**src/rtl/tridiag_det_loader.sv**
```systemverilog
// Stream-to-register-map feeder for the tridiagonal determinant core: loads a frame, runs the core, returns the result.
// Optional poll timeout is enabled by defining TRIDIAG_LOADER_TIMEOUT_EN.
module tridiag_det_loader #(
   parameter int N              = 16,
   parameter int WIDTH          = 16,
   parameter int TIMEOUT_CYCLES = 1024
) (
   input  logic                    clk,
   input  logic                    rst_n,
   input  logic                    in_valid,
   output logic                    in_ready,
   input  logic signed [WIDTH-1:0] in_data,
   input  logic                    in_last,
   output logic                    out_valid,
   input  logic                    out_ready,
   output logic [31:0]             out_det,
   output logic [1:0]              out_err,
   output logic                    busy,
   output logic                    core_we,
   output logic [7:0]              core_addr,
   output logic [15:0]             core_wdata,
   input  logic [31:0]             core_rdata
);

   typedef enum logic [3:0] {
      S_INIT, S_IDLE, S_LOAD, S_FILL, S_START, S_GAP, S_POLL, S_READ, S_ACK, S_OUT
   } state_t;

   localparam logic [5:0] K_LAST = 6'(3*N-3);
   localparam logic [7:0] A_START = 8'h00;
   localparam logic [7:0] A_STAT  = 8'h01;
   localparam logic [7:0] A_ACK   = 8'h02;
   localparam logic [7:0] A_DET   = 8'h40;

   // Beat order is b[0..N-1], a[0..N-2], c[0..N-2].
   function automatic logic [7:0] beat_addr(input logic [5:0] k);
      logic [7:0] kk;
      kk = {2'b00, k};
      if (kk < 8'(N))
         return 8'h20 + kk;
      else if (kk < 8'(2*N-1))
         return 8'h10 + kk - 8'(N);
      else
         return 8'h30 + kk - 8'(2*N-1);
   endfunction

   function automatic logic [15:0] sext16(input logic signed [WIDTH-1:0] d);
      return 16'(d);
   endfunction

   state_t      r_state, w_state_nxt;
   logic [5:0]  r_k;
   logic        r_ferr;
   logic [31:0] r_det;
   logic        r_we;
   logic [7:0]  r_addr;
   logic [15:0] r_wdata;
   logic        w_acc;
   logic        w_to;
   logic        w_timeout;

`ifdef TRIDIAG_LOADER_TIMEOUT_EN
   logic [15:0] r_pcnt;
   logic        r_to;
   assign w_to      = r_to;
   assign w_timeout = (r_pcnt == 16'(TIMEOUT_CYCLES - 1));
`else
   assign w_to      = 1'b0;
   assign w_timeout = 1'b0;
`endif

   assign in_ready   = (r_state == S_IDLE) || (r_state == S_LOAD);
   assign w_acc      = in_valid && in_ready;
   assign out_valid  = (r_state == S_OUT);
   assign busy       = (r_state != S_IDLE);
   assign out_det    = r_det;
   assign out_err    = {w_to, r_ferr};
   assign core_we    = r_we;
   assign core_addr  = r_addr;
   assign core_wdata = r_wdata;

   always_ff @(posedge clk or negedge rst_n) begin
      if (!rst_n) r_state <= S_INIT;
      else        r_state <= w_state_nxt;
   end

   always_comb begin
      w_state_nxt = r_state;
      case (r_state)
         S_INIT:  w_state_nxt = S_IDLE;
         S_IDLE, S_LOAD: begin
            if (w_acc) begin
               if (r_k == K_LAST) w_state_nxt = S_START;
               else if (in_last)  w_state_nxt = S_FILL;
               else               w_state_nxt = S_LOAD;
            end
         end
         S_FILL:  if (r_k == K_LAST) w_state_nxt = S_START;
         S_START: w_state_nxt = S_GAP;
         S_GAP:   w_state_nxt = S_POLL;
         S_POLL: begin
            if (core_rdata[0]) w_state_nxt = S_READ;
            else if (w_timeout) w_state_nxt = S_ACK;
         end
         S_READ:  w_state_nxt = S_ACK;
         S_ACK:   w_state_nxt = S_OUT;
         S_OUT:   if (out_ready) w_state_nxt = S_IDLE;
         default: w_state_nxt = S_INIT;
      endcase
   end

   // Core commands are registered: whatever is decided here reaches the core next cycle.
   always_ff @(posedge clk or negedge rst_n) begin
      if (!rst_n) begin
         r_k     <= '0;
         r_ferr  <= 1'b0;
         r_det   <= '0;
         r_we    <= 1'b0;
         r_addr  <= '0;
         r_wdata <= '0;
`ifdef TRIDIAG_LOADER_TIMEOUT_EN
         r_pcnt  <= '0;
         r_to    <= 1'b0;
`endif
      end else begin
         r_we <= 1'b0;
         case (r_state)
            S_INIT, S_ACK: begin
               r_we    <= 1'b1;
               r_addr  <= A_ACK;
               r_wdata <= 16'd1;
            end
            S_IDLE, S_LOAD: begin
               if (w_acc) begin
                  r_we    <= 1'b1;
                  r_addr  <= beat_addr(r_k);
                  r_wdata <= sext16(in_data);
                  if (r_k == K_LAST) begin
                     if (!in_last) r_ferr <= 1'b1;
                  end else begin
                     r_k <= r_k + 6'd1;
                     if (in_last) r_ferr <= 1'b1;
                  end
               end
            end
            S_FILL: begin
               r_we    <= 1'b1;
               r_addr  <= beat_addr(r_k);
               r_wdata <= '0;
               if (r_k != K_LAST) r_k <= r_k + 6'd1;
            end
            S_START: begin
               r_we    <= 1'b1;
               r_addr  <= A_START;
               r_wdata <= 16'd1;
            end
            S_GAP: begin
               r_addr <= A_STAT;
`ifdef TRIDIAG_LOADER_TIMEOUT_EN
               r_pcnt <= '0;
`endif
            end
            S_POLL: begin
               if (core_rdata[0]) begin
                  r_addr <= A_DET;
               end else begin
`ifdef TRIDIAG_LOADER_TIMEOUT_EN
                  if (w_timeout) begin
                     r_det <= '0;
                     r_to  <= 1'b1;
                  end else begin
                     r_pcnt <= r_pcnt + 16'd1;
                  end
`endif
               end
            end
            S_READ: r_det <= core_rdata;
            S_OUT: begin
               if (out_ready) begin
                  r_k    <= '0;
                  r_ferr <= 1'b0;
`ifdef TRIDIAG_LOADER_TIMEOUT_EN
                  r_to   <= 1'b0;
`endif
               end
            end
            default: ;
         endcase
      end
   end

endmodule

```
**config.mk**
```make
export PLATFORM = ihp-sg13g2
export DESIGN_NAME = tridiag_det_loader
export DESIGN_NICKNAME = d
export VERILOG_FILES = /design/src/rtl/tridiag_det_loader.sv
export SDC_FILE = /design/constraint.sdc
export NUM_CORES = 1
export LEC_CHECK = 0
export ABC_AREA = 1
export BUFFER_PORTS_ARGS = -buffer_cell sg13g2_buf_4
export CORE_MARGIN = 24
export CORE_UTILIZATION = 55
export DETAILED_ROUTE_END_ITERATION = 10
export PLACE_DENSITY_LB_ADDON = 0.05
export SYNTH_ARGS = -nofsm -noshare
export SYNTH_HDL_FRONTEND = slang
export SYNTH_SLANG_ARGS = --single-unit
```
**constraint.sdc**
```tcl
create_clock -name clk -period 2.7 [get_ports clk]
set_clock_uncertainty 0.15 [all_clocks]
set_input_delay 0.405 -clock clk [delete_from_list [all_inputs] [get_ports clk]]
set_output_delay 0.405 -clock clk [all_outputs]
set_load 0.01 [all_outputs]
```
**ihp-sg13g2_excerpts/config.mk**
```make
# Excerpt of ihp-sg13g2/config.mk
# A value set with ?= is a default, which the design's own settings replace.
export DONT_USE_CELLS += \
sg13g2_lgcp_1 \
sg13g2_sighold \
sg13g2_slgcp_1 \
sg13g2_dfrbp_2
export IO_PLACER_V ?= Metal2
export IO_PLACER_H ?= Metal3
export CORE_MARGIN ?= 17.5
export PLACE_DENSITY ?= 0.65
export MIN_ROUTING_LAYER    ?= Metal2
export MAX_ROUTING_LAYER    ?= Metal5
```
**ihp-sg13g2_excerpts/tech.lef**
```lef
# Excerpt of ihp-sg13g2/lef/sg13g2_tech.lef
LAYER Metal1
  TYPE ROUTING ;
  DIRECTION HORIZONTAL ;
  PITCH 0.42 ;
  WIDTH 0.16 ;
END Metal1
LAYER Metal2
  TYPE ROUTING ;
  DIRECTION VERTICAL ;
  PITCH 0.48 ;
  WIDTH 0.20 ;
END Metal2
LAYER Metal3
  TYPE ROUTING ;
  DIRECTION HORIZONTAL ;
  PITCH 0.42 ;
  WIDTH 0.20 ;
END Metal3
LAYER Metal4
  TYPE ROUTING ;
  DIRECTION VERTICAL ;
  PITCH 0.48 ;
  WIDTH 0.20 ;
END Metal4
LAYER Metal5
  TYPE ROUTING ;
  DIRECTION HORIZONTAL ;
  PITCH 0.42 ;
  WIDTH 0.20 ;
END Metal5
# Excerpt of ihp-sg13g2/lef/sg13g2_stdcell.lef
SITE CoreSite
  CLASS CORE ;
  SIZE 0.48 BY 3.78 ;
END CoreSite
```
**ihp-sg13g2_excerpts/setRC.tcl**
```tcl
# Excerpt of ihp-sg13g2/setRC.tcl
# kohm/um and pF/um, for estimates until the routed wires are extracted.
set_layer_rc -layer Metal2 -resistance 2.53519E-03 -capacitance 1.69121E-04
set_layer_rc -layer Metal3 -resistance 1.54329E-03 -capacitance 1.82832E-04
set_layer_rc -layer Metal4 -resistance 6.31424E-04 -capacitance 1.66454E-04
set_layer_rc -layer Metal5 -resistance 6.84051E-04 -capacitance 8.57431E-05
set_wire_rc -signal -resistance 2.07259E-03 -capacitance 1.73072E-04
set_wire_rc -clock -resistance 2.48603E-03 -capacitance 1.44812E-04
```
**ihp-sg13g2_excerpts/cells.lib**
```liberty
/* An excerpt, not the whole library; the values are those that the flow read. Cells: for some kinds
   of gate, the type with the most instances after synthesis of run 1. It also covers part of the
   worst setup path after layout of run 1. Some of that path's arcs have their delay table, with
   only the index points near the path's slews and loads. The other tables are samples, cut to their
   first index points. Other cells, attributes and tables are omitted. */
/* ihp-sg13g2/lib/sg13g2_stdcell_typ_1p20V_25C.lib */
library (sg13g2_stdcell_typ_1p20V_25C) {
  delay_model : table_lookup;
  capacitive_load_unit (1,pf);
  leakage_power_unit : "1pW";
  time_unit : "1ns";
  voltage_unit : "1V";
  nom_temperature : 25;
  nom_voltage : 1.2;
  operating_conditions (sg13g2_stdcell_typ_1p20V_25C) {
    process : 1;
    temperature : 25;
    voltage : 1.2;
  }
  power_lut_template (POWER_7x7ds1) {
    variable_1 : input_transition_time;
    variable_2 : total_output_net_capacitance;
  }
  lu_table_template (TIMING_DELAY_7x7ds1) {
    variable_1 : input_net_transition;
    variable_2 : total_output_net_capacitance;
  }
  power_lut_template (passive_POWER_7x1ds1) {
    variable_1 : input_transition_time;
  }
  cell (sg13g2_buf_4) {
    area : 14.5152;
    pin (X) {
      direction : "output";
      function : "A";
      max_capacitance : 1.2;
      timing () {
        related_pin : "A";
        timing_sense : positive_unate;
        timing_type : combinational;
        cell_rise (TIMING_DELAY_7x7ds1) {
          index_1 ("0.174, 0.3294");
          index_2 ("0.001, 0.0936, 0.156");
          values ( \
            "0.142069, 0.221334, 0.264958", \
            "0.186016, 0.270647, 0.313167" \
          );
        }
      }
    }
    pin (A) {
      direction : "input";
      capacitance : 0.00370215;
    }
  }
  cell (sg13g2_dfrbpq_1) {
    area : 48.9888;
    cell_leakage_power : 510.516;
    pin (Q) {
      direction : "output";
      function : "IQ";
      max_capacitance : 0.3;
      timing () {
        related_pin : "CLK";
        timing_sense : non_unate;
        timing_type : rising_edge;
        cell_rise (TIMING_DELAY_7x7ds1) {
          index_1 ("0.0186, 0.0966");
          index_2 ("0.0234, 0.039");
          values ( \
            "0.221556, 0.264872", \
            "0.259702, 0.303134" \
          );
        }
      }
    }
    pin (CLK) {
      direction : "input";
      capacitance : 0.00276968;
      internal_power () {
        rise_power (passive_POWER_7x1ds1) {
          index_1 ("0.0186, 0.0966");
          values ( \
            "0.0110468, 0.0106605" \
          );
        }
      }
    }
    pin (D) {
      direction : "input";
      capacitance : 0.00141962;
    }
    pin (RESET_B) {
      direction : "input";
      capacitance : 0.00508666;
    }
    ff (IQ,IQN) {
      clear : "RESET_B'";
      clocked_on : "CLK";
      next_state : "D";
    }
  }
  cell (sg13g2_inv_1) {
    area : 5.4432;
    cell_leakage_power : 63.0032;
    pin (Y) {
      direction : "output";
      function : "!(A)";
      max_capacitance : 0.3;
    }
    pin (A) {
      direction : "input";
      capacitance : 0.00286745;
    }
  }
  cell (sg13g2_inv_2) {
    area : 7.2576;
    pin (Y) {
      direction : "output";
      function : "!(A)";
      max_capacitance : 0.6;
      timing () {
        related_pin : "A";
        timing_sense : negative_unate;
        timing_type : combinational;
        cell_rise (TIMING_DELAY_7x7ds1) {
          index_1 ("0.0186, 0.0966");
          index_2 ("0.001, 0.0468");
          values ( \
            "0.0178818, 0.0843021", \
            "0.0336635, 0.126716" \
          );
        }
      }
    }
    pin (A) {
      direction : "input";
      capacitance : 0.00567488;
    }
  }
  cell (sg13g2_mux2_1) {
    area : 18.144;
    cell_leakage_power : 246.339;
    pin (X) {
      direction : "output";
      function : "(!S*A0)+(S*A1)";
      max_capacitance : 0.3;
    }
    pin (A0) {
      direction : "input";
      capacitance : 0.00278055;
    }
    pin (A1) {
      direction : "input";
      capacitance : 0.00288461;
    }
    pin (S) {
      direction : "input";
      capacitance : 0.00505031;
    }
  }
  cell (sg13g2_nand2_1) {
    area : 7.2576;
    cell_leakage_power : 81.2456;
    pin (Y) {
      direction : "output";
      function : "!(A*B)";
      max_capacitance : 0.3;
      internal_power () {
        related_pin : "B";
        rise_power (POWER_7x7ds1) {
          index_1 ("0.0186, 0.0966, 0.174");
          index_2 ("0.001, 0.0234, 0.039");
          values ( \
            "0.00191815, 0.00206323, 0.00203896", \
            "0.00176814, 0.00192937, 0.00193448", \
            "0.00188254, 0.00186873, 0.00190522" \
          );
        }
      }
    }
    pin (A) {
      direction : "input";
      capacitance : 0.00288593;
    }
    pin (B) {
      direction : "input";
      capacitance : 0.00297812;
    }
  }
  cell (sg13g2_nand2_2) {
    area : 10.8864;
    pin (Y) {
      direction : "output";
      function : "!(A*B)";
      max_capacitance : 0.6;
      timing () {
        related_pin : "A";
        timing_sense : negative_unate;
        timing_type : combinational;
        cell_fall (TIMING_DELAY_7x7ds1) {
          index_1 ("0.0186, 0.0966");
          index_2 ("0.001, 0.0468");
          values ( \
            "0.027759, 0.128487", \
            "0.0486642, 0.169885" \
          );
        }
      }
    }
    pin (A) {
      direction : "input";
      capacitance : 0.00559162;
    }
    pin (B) {
      direction : "input";
      capacitance : 0.00571313;
    }
  }
  cell (sg13g2_nor2_2) {
    area : 10.8864;
    pin (Y) {
      direction : "output";
      function : "!(A+B)";
      max_capacitance : 0.3;
      timing () {
        related_pin : "B";
        timing_sense : negative_unate;
        timing_type : combinational;
        cell_rise (TIMING_DELAY_7x7ds1) {
          index_1 ("0.0186, 0.0966, 0.174");
          index_2 ("0.039, 0.0648");
          values ( \
            "0.144975, 0.219761", \
            "0.179925, 0.255235", \
            "0.212425, 0.289809" \
          );
        }
        cell_fall (TIMING_DELAY_7x7ds1) {
          index_1 ("0.0186, 0.0966, 0.174");
          index_2 ("0.001, 0.0234, 0.039, 0.0648");
          values ( \
            "0.0197571, 0.0476104, 0.0650549, 0.0937577", \
            "0.0386333, 0.0870498, 0.10944, 0.141944", \
            "0.0485818, 0.112864, 0.141504, 0.180362" \
          );
        }
      }
    }
    pin (A) {
      direction : "input";
      capacitance : 0.00580332;
    }
    pin (B) {
      direction : "input";
      capacitance : 0.00560432;
    }
  }
  cell (sg13g2_o21ai_1) {
    area : 9.072;
    cell_leakage_power : 126.64;
    pin (Y) {
      direction : "output";
      function : "!((A1+A2)*B1)";
      max_capacitance : 0.3;
    }
    pin (A1) {
      direction : "input";
      capacitance : 0.00337155;
    }
    pin (A2) {
      direction : "input";
      capacitance : 0.0033406;
    }
    pin (B1) {
      direction : "input";
      capacitance : 0.00320963;
    }
  }
}
```
# After elaboration in Yosys (flattened, before gate mapping)
# Cells that the tools add are included.
# word_totals
reg_bits,68
wordCells,78
# op_classes
add_sub_neg,6
order_cmp,2
eq_ne,20
mux,27
reduce_logical,16
# op_table
cell,n
$pmux W16 S3,1
$pmux W8 S6,1
$pmux W4 S9,1
$mux W8,4
$mux W6,4
$pmux W6 S3,1
$eq A4 B3 Y1 const B,4
$mux W16,1
$mux W4,4
$sub A7 B5 Y8 const B,2
$add A6 B6 Y7 const A,2
$lt A6 B5 Y1 const B,2
$ne A2 B2 Y1 const B,5
$reduce_and A5 Y1,2
$eq A4 B2 Y1 const B,2
$eq A4 B4 Y1 const B,2
$add A5 B6 Y7 const A,1
$mux W1,7
$add A6 B1 Y6 const B,1
$eq A6 B6 Y1 const B,1
$ne A3 B3 Y1 const B,2
$ne A6 B6 Y1 const B,1
$reduce_bool A3 Y1,2
$reduce_bool A6 Y1,1
15 further kinds,17

# Depth between registers and ports, before layout
# Gate-level depths: netlist of run 1.
# depth
ltp_word,6
ltp_mapped,10

# Worst setup path before layout of run 1
# Ideal clock, no wire load.
# synth_path
path_type,reg-to-output
startpoint,reg r_state[1]
endpoint,out in_ready
arrival_time_ps,717
path_slack_ps,1428
path_stages_with_launch,6
n_path_buf,1
path_cell_list,dfrbpq_1 -> nor2_2 -> inv_2 -> nand2_2 -> nor2_2 -> buf_2
# synth_via
elab_chain_cells,2
elab_cells_between_ends,3
classes_between,eq/ne: 2; reduce/logical: 1
# synth_rtl
element,line,source
from (decl),51,"state_t r_state, w_state_nxt;"
from (signal assigned),84,else r_state <= w_state_nxt;
$eq A4 B1 Y1 or $eq A4 B2 Y1 (tied branches),72,assign in_ready = (r_state == S_IDLE) || (r_state == S_LOAD);
$logic_or A1 B1 Y1 (*),72,
to (decl),11,"output logic in_ready,"
# Every way passes the cells marked *; elsewhere a longest branch is shown, timed or not.

# Worst setup path in the final report of run 1
# Ends and elaborated chain as after synthesis.

# The excerpt's cells in the synthesized netlist of run 1
# synth_cell_usage
cell,n,total_area_um2
nand2_1,90,653.2
dfrbpq_1,67,3282.2
mux2_1,31,562.5
o21ai_1,29,263.1
inv_1,16,87.1
nand2_2,9,98.0
nor2_2,5,54.4
inv_2,4,29.0
types not in the excerpt (13),62,616.9
total,313,5646.4

# Worst setup path after layout of run 1, arc by arc
# With extracted wires. A load is pins plus wire; the timer also models wire resistance, so a delay can differ from the table's value at that load.
# layout_path_start
path_type,reg-to-output
launch_clock_arrival_ns,0.3252
# layout_path_arcs
cell,pins,edges,input_wire_delay_ns,input_slew_ns,load_cap_pF,cell_delay_ns,out_arrival_ns
dfrbpq_1,CLK->Q,rise->rise,0.0000,0.0327,0.0356,0.2618,0.5870
nor2_2,B->Y,rise->fall,0.0007,0.1494,0.0235,0.1047,0.6925
inv_2,A->Y,fall->rise,0.0002,0.0689,0.0144,0.0525,0.7451
nand2_2,A->Y,rise->fall,0.0000,0.0437,0.0237,0.0875,0.8327
nor2_2,B->Y,fall->rise,0.0002,0.0921,0.0404,0.1816,1.0145
buf_4,A->X,rise->rise,0.0008,0.1810,0.0123,0.1537,1.1691
# layout_path_end
arrival_time_ns,1.1693
required_ns,2.1450
path_slack_ns,0.9757

==> results of run 1 <==
## stage by stage
stage	worst slack (ps)	area (um^2)
global placement	1107	7285
finish	975.7	7747
global route	855.9	7747
floorplan	1428	5654
detailed placement	1034	7285
CTS	943.6	7747
## cell usage in the layout (no fill, tap or decap)
cell type	count
a21oi_1	6
buf_1	23
buf_4	113
buf_8	16
dfrbpq_1	67
inv_1	29
inv_2	4
mux2_1	31
nand2_1	90
nand2_2	9
nand2b_1	6
nand2b_2	1
nand3_1	12
nor2_1	14
nor2_2	5
nor2b_1	3
nor2b_2	2
nor3_1	2
o21ai_1	29
tielo	2
xnor2_1	3
## flip-flops by register name, summed over array words and instances, names as in the netlist
register and cells:
core_addr 7, core_wdata 16, core_we 1, out_det 32, r_ferr 1, r_k 6
r_state 4
## routing by layer
metal   global-route usage, %  vias up  wire [um]
Metal1                      -     1355          -
Metal2                  19.19     1152       6358
Metal3                  12.16       34       5492
Metal4                      0        0        137
Metal5                      0        -          0
## power groups by stage
stage | combinational, mW | sequential, mW | clock [mW]
6_report | 1.49 | 2.13 | 0.743
4_1_cts | 1.52 | 2.14 | 0.756
5_1_grt | 1.65 | 2.17 | 0.807
2_1_floorplan | 0.810 | 2.17 | 0
3_5_place_dp | 1.51 | 2.15 | 0
3_3_place_gp | 1.48 | 2.14 | 0
## worst min-delay path by stage
stage	startpoint	depth (start not counted)	to	slack, ps
floorplan	r_ferr	2	r_ferr	110
global placement	r_ferr	2	r_ferr	130
detailed placement	r_ferr	2	r_ferr	130
CTS	in_data[9]	3	core_wdata[9]	90
global route	in_data[15]	3	core_wdata[15]	70
finish	in_data[3]	3	core_wdata[3]	100
## critical path: cells and delay by family (launching register included)
family	cells	cell delay, ps
flip-flops	1	260
AND/OR/NAND/NOR	3	370
buffers and inverters	2	200
## cell type report
type / instances / share of cell area (%)
timing repair buffer: 135 / 23.14
inverter: 20 / 1.499
sequential: 67 / 42.37
clock buffer: 17 / 5.059
multi-input combinational: 213 / 26.84
tie: 2 / 0.1874
clock inverter: 13 / 0.9133
## kinds of logic after synthesis
kind of cell           count (synthesis)  share of synthesized area (%)
AO/OA/AOI/OAI                         35                          5.623
XOR/XNOR                               3                         0.7712
buffers and inverters                 32                          4.916
flip-flops                            67                          58.13
multiplexers                          31                          9.961
other                                  1                         0.1285
AND/OR/NAND/NOR                      144                          20.47
==> impl_results.md, run 1 <==
* Most common cell in the netlist: nand2_1
* Final net count at 509
* Num CTS Buffers at 17
* Final Hold Vio Count at 0
* Placement row count at 26
* Skew-Pair Late Insertion Delay at 330 ps
* Vias in the first global route at around 2700
* Register area at 3282 um^2
* Psw at 1.188 mW
* Worst Hold Class: in -> reg
* Crit path launch: r_state[1]
* Routed len/inst at 25.67 um
* R2R Path Start: r_state[2]
* Max-slew violations at 0
* Vias/cell at ~5.4
* Final non-filler cell total at 467
* Post-synthesis sequential area ratio at just under 60%
* Worst Reg-to-Reg Cells at 10
* Initial antenna violation count at 0
* Postcts setup bufs at 0
* Overall power at 4.370 mW
* H-tree depth at 4
* Synth top area share at approximately three fifths
* Cell accounting for the most synthesized area: dfrbpq_1
* DP HPWL at 9.807 mm
* Peak supply drop at 9.789 mV
* ANT nets after route at 0
* Syn Std Cell Area at 5646 um^2
* CORE AREA at 9954 um^2
* Average size of a mapped cell at 18.04 um^2
* Crit-path cells: nor2_2, inv_2, nand2_2, nor2_2, buf_4
* Ant diodes at 0
* GRT Total Usage at 7.635%
* DRT Pass-1 Iters at 4
* Synthesis-stage register bit count at 67
* 1st-iter DRT viols at 206
* Via count at 2541
* Fill count at 427
* P&R area growth vs syn at 37.21%
* Clk sinks at 67
* Total routed wirelength at roughly 12 mm
* Hold buffer count at CTS at 0
* R2R Setup Slk at a little under 1000 ps
* Die W at 149.3 um
* Failing checks: fanout limit
* Max-fanout violation count at 1
* I/O pins at about 120
* GP Congestion at 0.5403
* Crit Path Class: reg -> out
* Share of layout cells above drive strength 1 at between 30 and 40%
* Outcome: finished, violations left
* Die Footprint at about 22000 um^2
* Max-cap violations at 0
* PD cells at 564.0 nW/um^2
* Reg-to-reg critical path endpoint: core_wdata[6]
* Critical path's slowest cell: dfrbpq_1
* Unrepaired setup endpoints after global routing: false
* Internal Power at between 3 and 4 mW
* CP arrival at around 1200 ps
* Commonest cells in the netlist: nand2_1, dfrbpq_1, mux2_1
* DRC at 0
* Worst-path clk slew at 30 ps
* Worst path max stage delay at 260 ps
* Clock share of power at between 10% and 20%
* Logic pwr share at 34.2%
* Critical path endpoint category: output pin
* Initial core utilization at 56.73%
* Fin util at between 70% and 80%
* Ys flop type: dfrbpq_1
* Max clock buf depth at 2
* Rel. slew slack at 88.02%
* CP Data Required Time at 2140 ps
* First-pass GRT wire length at 18.35 mm
* TritonCTS clock tree: done
* Input/output buffers at 112
* Cells after Synth at 313
* Synth top area cells: dfrbpq_1, nand2_1, mux2_1
* Final setup vio count at 0
* Gr ovfl total at 0
* Worst setup path endpoint: in_ready
* Most used cell, CP: nor2_2
* Pin count of the biggest net entering global routing at 17
* Post-synth cell types at 21
* Startpoint types: flip-flop
* Post_cts resized at 0
* Sequential power share at roughly half
* Sw frac at between 20% and 30%
* Placed cells at 437
* CP Max Fanout at 7
* Pleak at approximately 200 nW
* Fmax at 0.5800 GHz
* Die height at approximately 150 um
* Post-layout min period at roughly 1700 ps
* Warning count from the yosys run at 1
* Footprint of the multi-input gates at 2079 um^2
* Final period utilization at 63.86%
* Root Driver: buf_4
* Hold Slack at slightly above 100 ps
* TAP cells at 0
* Worst slew pin tran at 300.5 ps
* Setup TNS at 0 ps
(Power assumes the default switching activity.)
==> inputs of run 2 (changes only) <==
--- a/config.mk
+++ b/config.mk
@@ -5,10 +5,10 @@
 export SDC_FILE = /design/constraint.sdc
 export NUM_CORES = 1
 export LEC_CHECK = 0
-export ABC_AREA = 1
+export ABC_AREA = 0
 export BUFFER_PORTS_ARGS = -buffer_cell sg13g2_buf_4
 export CORE_MARGIN = 24
-export CORE_UTILIZATION = 55
+export CORE_UTILIZATION = 52
 export DETAILED_ROUTE_END_ITERATION = 10
 export PLACE_DENSITY_LB_ADDON = 0.05
 export SYNTH_ARGS = -nofsm -noshare
==> constraint.sdc (replaced) <==
create_clock -name clk -period 1.7 [get_ports clk]
set_clock_uncertainty 0.15 [all_clocks]
set_input_delay 0.255 -clock clk [delete_from_list [all_inputs] [get_ports clk]]
set_output_delay 0.255 -clock clk [all_outputs]
set_load 0.01 [all_outputs]
==> run 2 against run 1 <==
Against the previous run:
- the run still ends with fanout limit unresolved
- final cell count is 8.8% higher
- flip-flop and latch count unchanged
- non-clock buffer count increased by 63
- first-iteration DRC count down 6.8%
- total power up 67%
- worst hold slack worse by 94 ps
- largest cell class unchanged
==> impl_results.md, run 2 <==
* Post-synthesis sequential area ratio at 56.16%
* Setup slack after layout at 116.6 ps
* Num CTS Buffers at 17
* Crit-path cells: buf_1, nand3b_1, nand2b_2, inv_1, buf_4
* Synth top area share at 56.16%
* Fmax at 0.6315 GHz
* Fill count at ~370
* TAP cells at 0
* DRT Pass-1 Iters at 4
* Worst-path clk slew at ~30 ps
* Setup WS pre-CTS at around 260 ps
* Final period utilization at 93.14%
* Rel. slew slack at 85.27%
* Via count at 2965
* P&R area growth vs syn at 50.48%
* Reg-to-reg critical path endpoint: core_wdata[3]
* Syn Std Cell Area at 5844 um^2
* Gr ovfl total at 0
* Critical path endpoint category: output pin
* Die W at 154.0 um
* Synth top area cells: dfrbpq_1, mux2_1, nand2_1
* Most frequent cells in the layout: buf_4, dfrbpq_1, dlygate4sd3_1
* GP Congestion at roughly 0.57
* Skew-Pair Late Insertion Delay at 330 ps
* Max-cap violations at 0
* Final net count at 550
* Routed len/inst at 30.04 um
* Vias/cell at 5.837
* Hold Path End: core_wdata[0]
* Outcome: finished, violations left
* Unrepaired setup endpoints after global routing: false
* Commonest cells in the netlist: dfrbpq_1, nand2_1, mux2_1
* CORE AREA at 10780 um^2
* Largest register FFs at 32
* Peak supply drop at ~7.5 mV
* GRT Total Usage at 8.888%
* CP Max Fanout at 7
* Placed cells at 427
* Hold path startpoint: in_data[0]
* Post-synth cell types at 33
* Vias in the first global route at 3115
* Dpl cell area at 7517 um^2
* Worst Hold Class: in -> reg
* DRC at 0
* Overall power at 7.291 mW
* Startpoint types: flip-flop
* CP Data Required Time at 1290 ps
* Pleak at 221.8 nW
* Fin area at 8794 um^2
* Input/output buffers at 112
* Max-fanout violation count at 1
* R2R Setup Slk at 180 ps
* Die Footprint at 23720 um^2
* Max clock buf depth at 2
* Final Hold Vio Count at 0
* H-tree depth at 4
* Worst Reg-to-Reg Cells at 7
* Placement row count at 27
* Most common cell in the netlist: dfrbpq_1
* Share of layout cells above drive strength 1 at 29.92%
* Synthesis-stage register bit count at 67
* Worst slew pin tran at 369.2 ps
* ANT nets after route at 0
* Worst hold path depth at 3
* DP HPWL at 10.62 mm
* First-pass GRT wire length at 22.92 mm
* Ys flop type: dfrbpq_1
* Footprint of the multi-input gates at 2266 um^2
* Average size of a mapped cell at 19.48 um^2
* Root Driver: buf_4
* Worst path max stage delay at about 230 ps
* Final non-filler cell total at between 500 and 600
* TritonCTS clock tree: done
* CP arrival at 1180 ps
* Most common cell after layout, fill and taps aside: buf_4
* Setup TNS at 0 ps
* I/O pins at 115
* Initial core utilization at 54.23%
* Cell accounting for the most synthesized area: dfrbpq_1
* Register area at 3284 um^2
* Pin count of the biggest net entering global routing at 17
* PD cells at 829.1 nW/um^2
* Max-slew violations at 0
* Ant diodes at 0
* Die height at roughly 150 um
* Total routed wirelength at 15.26 mm
* 1st-iter DRT viols at 192
* Initial antenna violation count at 0
* Failing checks: fanout limit
* Warning count from the yosys run at 1
* Clk sinks at 67
* Crit Path Class: reg -> out
* Post-layout min period at 1583 ps
* Critical path's slowest cell: dfrbpq_1
* Cells after Synth at 300
* Final setup vio count at 0
* R2R Path Start: r_state[1]
-- run 2: changes by cell type after synthesis, moves of 6 or more --
| cell | previous run | this run |
|---|---|---|
| a22oi_1 | 0 | 6 |
| nand2_2 | 9 | 0 |
| nand2_1 | 90 | 46 |
| mux2_1 | 31 | 40 |
| inv_1 | 16 | 7 |
| nor2_1 | 14 | 8 |
-- run 2: area by class of cell --
class	instances	area share, %
timing repair buffer	198	30.91
sequential	67	37.34
clock inverter	13	0.8046
clock buffer	17	4.456
tie	2	0.1651
inverter	8	0.5570
multi-input combinational	203	25.77
-- run 2: per-layer routing --
layer | wire [um] | global-route usage (%)
Metal5 | 12 | 0
Metal4 | 543 | 0.2108
Metal3 | 6285 | 13.05
Metal2 | 8420 | 23.53
-- run 2: kinds of logic after synthesis --
kind of cell / Yosys count / synth area share [%]
multiplexers: 40 / 12.42
flip-flops: 67 / 56.16
AO/OA/AOI/OAI: 55 / 9.341
XOR/XNOR: 3 / 0.7451
other: 1 / 0.1242
buffers and inverters: 29 / 4.999
AND/OR/NAND/NOR: 105 / 16.21
-- run 2: report_power, final --
group | switching, mW | internal (mW)
registers | 0.306 | 3.10
clock network | 0.483 | 0.732
logic | 1.25 | 1.42
-- run 2: worst max-delay path by stage --
stage          startpoint             end  cells after the start
5_1_grt        r_state[1]       out_valid                      5
2_1_floorplan      r_k[1]          r_ferr                      6
6_report       r_state[1]       out_valid                      5
3_3_place_gp   r_state[2]   core_wdata[5]                      5
4_1_cts        r_state[2]        in_ready                      3
3_5_place_dp   r_state[1]  core_wdata[13]                      7
-- run 2: per-stage QoR --
stage / util, % / hold WS (ps)
floorplan: - / 136.9
global placement: 69.75 / 124.2
detailed placement: 69.75 / 129.5
CTS: 81.33 / 4.441
global route: 81.60 / 16.78
finish: 81.60 / 7.244
-- run 2: worst max-delay path: cells and delay by family, from the launching register on --
family	cells	cell delay, ps
buffers and inverters	3	330
AND/OR/NAND/NOR	2	290
flip-flops	1	230
-- run 2: repair_timing --
action                     in CTS  in global routing
hold buffers                   48                  0
gates resized for setup         1                  3
hold endpoints to repair       51                  0
setup buffers                   0                  3
setup endpoints to repair       1                  2
cloned                          0                  0
==> inputs of run 3 (changes only) <==
--- a/config.mk
+++ b/config.mk
@@ -5,8 +5,7 @@
 export SDC_FILE = /design/constraint.sdc
 export NUM_CORES = 1
 export LEC_CHECK = 0
-export ABC_AREA = 0
-export BUFFER_PORTS_ARGS = -buffer_cell sg13g2_buf_4
+export BUFFER_PORTS_ARGS = -buffer_cell sg13g2_buf_2
 export CORE_MARGIN = 24
 export CORE_UTILIZATION = 52
 export DETAILED_ROUTE_END_ITERATION = 10
==> run 3 against run 2 <==
Against the previous run:
- the flow still finishes with violations (fanout limit)
- first-iteration DRC count grew 22%
- critical path depth stayed put
- sequential share of layout area up 2.7 points
- register-to-register slack gained 70 ps
- die area unchanged
- clock-buffer cell count unchanged
- flip-flop and latch count is the same
- global-route usage down 0.54 points
- final cell count rose by 0.59%
- critical path type unchanged
- largest cell class unchanged
==> impl_results.md, run 3 (synthesis results as in run 2) <==
* Outcome: finished, violations left
* Failing checks: fanout limit
* Psw at 1.955 mW
* Max clock buf depth at 2
* Fin util at 76.01%
* Pin count of the biggest net entering global routing at 17
* DRT Pass-1 Iters at 4
* Vias/cell at 5.738
* Max-cap violations at 0
* Wire length on Metal4 at ~400 um
* Routed len/inst at 28.81 um
* Fill count at 426
* Worst path max stage delay at ~260 ps
* Worst Hold Class: in -> reg
* Final Hold Vio Count at 0
* Max-slew violations at 0
* Register area at 3282 um^2
* Ant diodes at 0
* Die Footprint at 23720 um^2
* I/O pins at 115
* Clk sinks at 67
* Total routed wirelength at about 15 mm
* Placement row count at 27
* H-tree depth at 4
* Most used cell, CP: buf_2
* Overall power at 6.956 mW
* Final net count at ~550
* First-pass GRT wire length at approximately 22 mm
* Gr ovfl total at 0
* Critical path endpoint category: output pin
* P&R area growth vs syn at 40.17%
* Fmax at 0.6206 GHz
* Footprint of the multi-input gates at 2266 um^2
* DRC at 0
* Die W at 154.0 um
* DP HPWL at around 10 mm
* Largest register FFs at 32
* Most common cell after layout, fill and taps aside: buf_2
* Final period utilization at between 90% and 100%
* Post-layout min period at 1611 ps
* Input/output buffers at 112
* Max-fanout violation count at 1
* PD cells at 849.2 nW/um^2
* TAP cells at 0
* Peak supply drop at 8.593 mV
* Skew-Pair Late Insertion Delay at 330 ps
* Initial core utilization at 54.23%
* TritonCTS clock tree: done
* Vias in the first global route at roughly 3000
* Pleak at between 200 and 250 nW
* Critical path's slowest cell: dfrbpq_1
* Die height at around 150 um
* Worst hold path depth at 3
* Most frequent cells in the layout: buf_2, dfrbpq_1, dlygate4sd3_1
* Final setup vio count at 0
* Worst slew pin tran at 244.3 ps
* Sequential power share at 48.7%
* Clock share of power at 17.1%
* ANT nets after route at 0
* Startpoint types: flip-flop
* Setup slack after layout at 88.54 ps
* Worst Reg-to-Reg Cells at 6
* Root Driver: buf_4
* Rel. slew slack at 90.26%
* CORE AREA at between 10000 and 15000 um^2
* Via count at 2932
* Metal2 Routed Length at between 8 and 9 mm
* Setup WS pre-CTS at 298.9 ps
* WL Metal3 at 6.078 mm
* Worst-path clk slew at around 30 ps
* Share of layout cells above drive strength 1 at 29.75%
* Sw frac at between 20% and 30%
* GRT Total Usage at 8.352%
* Crit Path Class: reg -> out
* Logic pwr share at 34.2%
* CP Max Fanout at 7
* 1st-iter DRT viols at about 240
* Crit-path cells: buf_2, nand3b_1, nand2b_2, inv_1, buf_2
* CP arrival at 1210 ps
* Initial antenna violation count at 0
* GP Congestion at 0.5584
* Num CTS Buffers at 17
* Internal Power at roughly 5 mW
* CP Data Required Time at 1290 ps
run 3: cell types whose count changed in the layout (fill, tap and decap cells not counted), sizes merged:
cell,delta
dlygate4sd3,-1
buf,+4
run 3: path summary, 6_finish.rpt:
kind / startpoint / to / slack (ps)
max in group asynchronous: rst_n / core_addr[5] / 940
setup reg to reg: r_state[2] / core_wdata[7] / 250
setup / recovery: r_state[3] / out_valid / 90
hold / removal: in_data[0] / core_wdata[0] / 10
min in group asynchronous: rst_n / out_det[1] / 30
hold reg to reg: core_wdata[14] / core_wdata[14] / 140
run 3: what timing repair did:
item	in CTS	in global routing
setup endpoints to repair	1	2
hold buffers	47	0
pin swaps	0	1
resized for setup	1	3
setup buffers	0	10
gates cloned	0	0
endpoints found under the hold margin	47	0
run 3: per-stage QoR:
stage | instance area [um^2] | TNS [ps] | hold WS (ps) | cells
2_1_floorplan | 5851 | 0 | 136.9 | 301
3_3_place_gp | 6880 | 0 | 120.8 | 424
3_5_place_dp | 6880 | 0 | 127.0 | 424
4_1_cts | 8114 | 0 | 2.979 | 501
5_1_grt | 8192 | -0.9004 | 4.773 | 511
6_report | 8192 | 0 | 9.644 | 511
run 3: final cells by class:
| class | count | area share, % |
|---|---|---|
| flip-flops and latches | 67 | 40.07 |
| clock inverters | 13 | 0.8638 |
| clock buffers | 17 | 4.784 |
| inverters | 8 | 0.5980 |
| multi-input cells | 203 | 27.66 |
| repair buffers | 201 | 25.85 |
| tie cells | 2 | 0.1772 |
run 3: per-layer routing:
layer / vias to the layer above / GRT usage (%) / part of all wire, %
Metal4: 0 / 0.3833 / 2.7
Metal5: - / 0 / 0
Metal1: 1496 / - / -
Metal2: 1369 / 22.10 / 56
Metal3: 67 / 12.14 / 41
run 3: worst max-delay path, delay by kind of cell, from the launching register on:
kind                   cells  cell delay (ps)
DFF                        1              260
buffers and inverters      3              340
and+or+nand+nor            2              280
run 3: power groups by stage:
| stage | Clock [mW] | Sequential (mW) | Combinational, mW |
|---|---|---|---|
| floorplan | 0 | 3.44 | 1.38 |
| global placement | 0 | 3.37 | 2.19 |
| detailed placement | 0 | 3.39 | 2.22 |
| CTS | 1.20 | 3.37 | 2.31 |
| global route | 1.29 | 3.45 | 2.62 |
| finish | 1.19 | 3.39 | 2.38 |
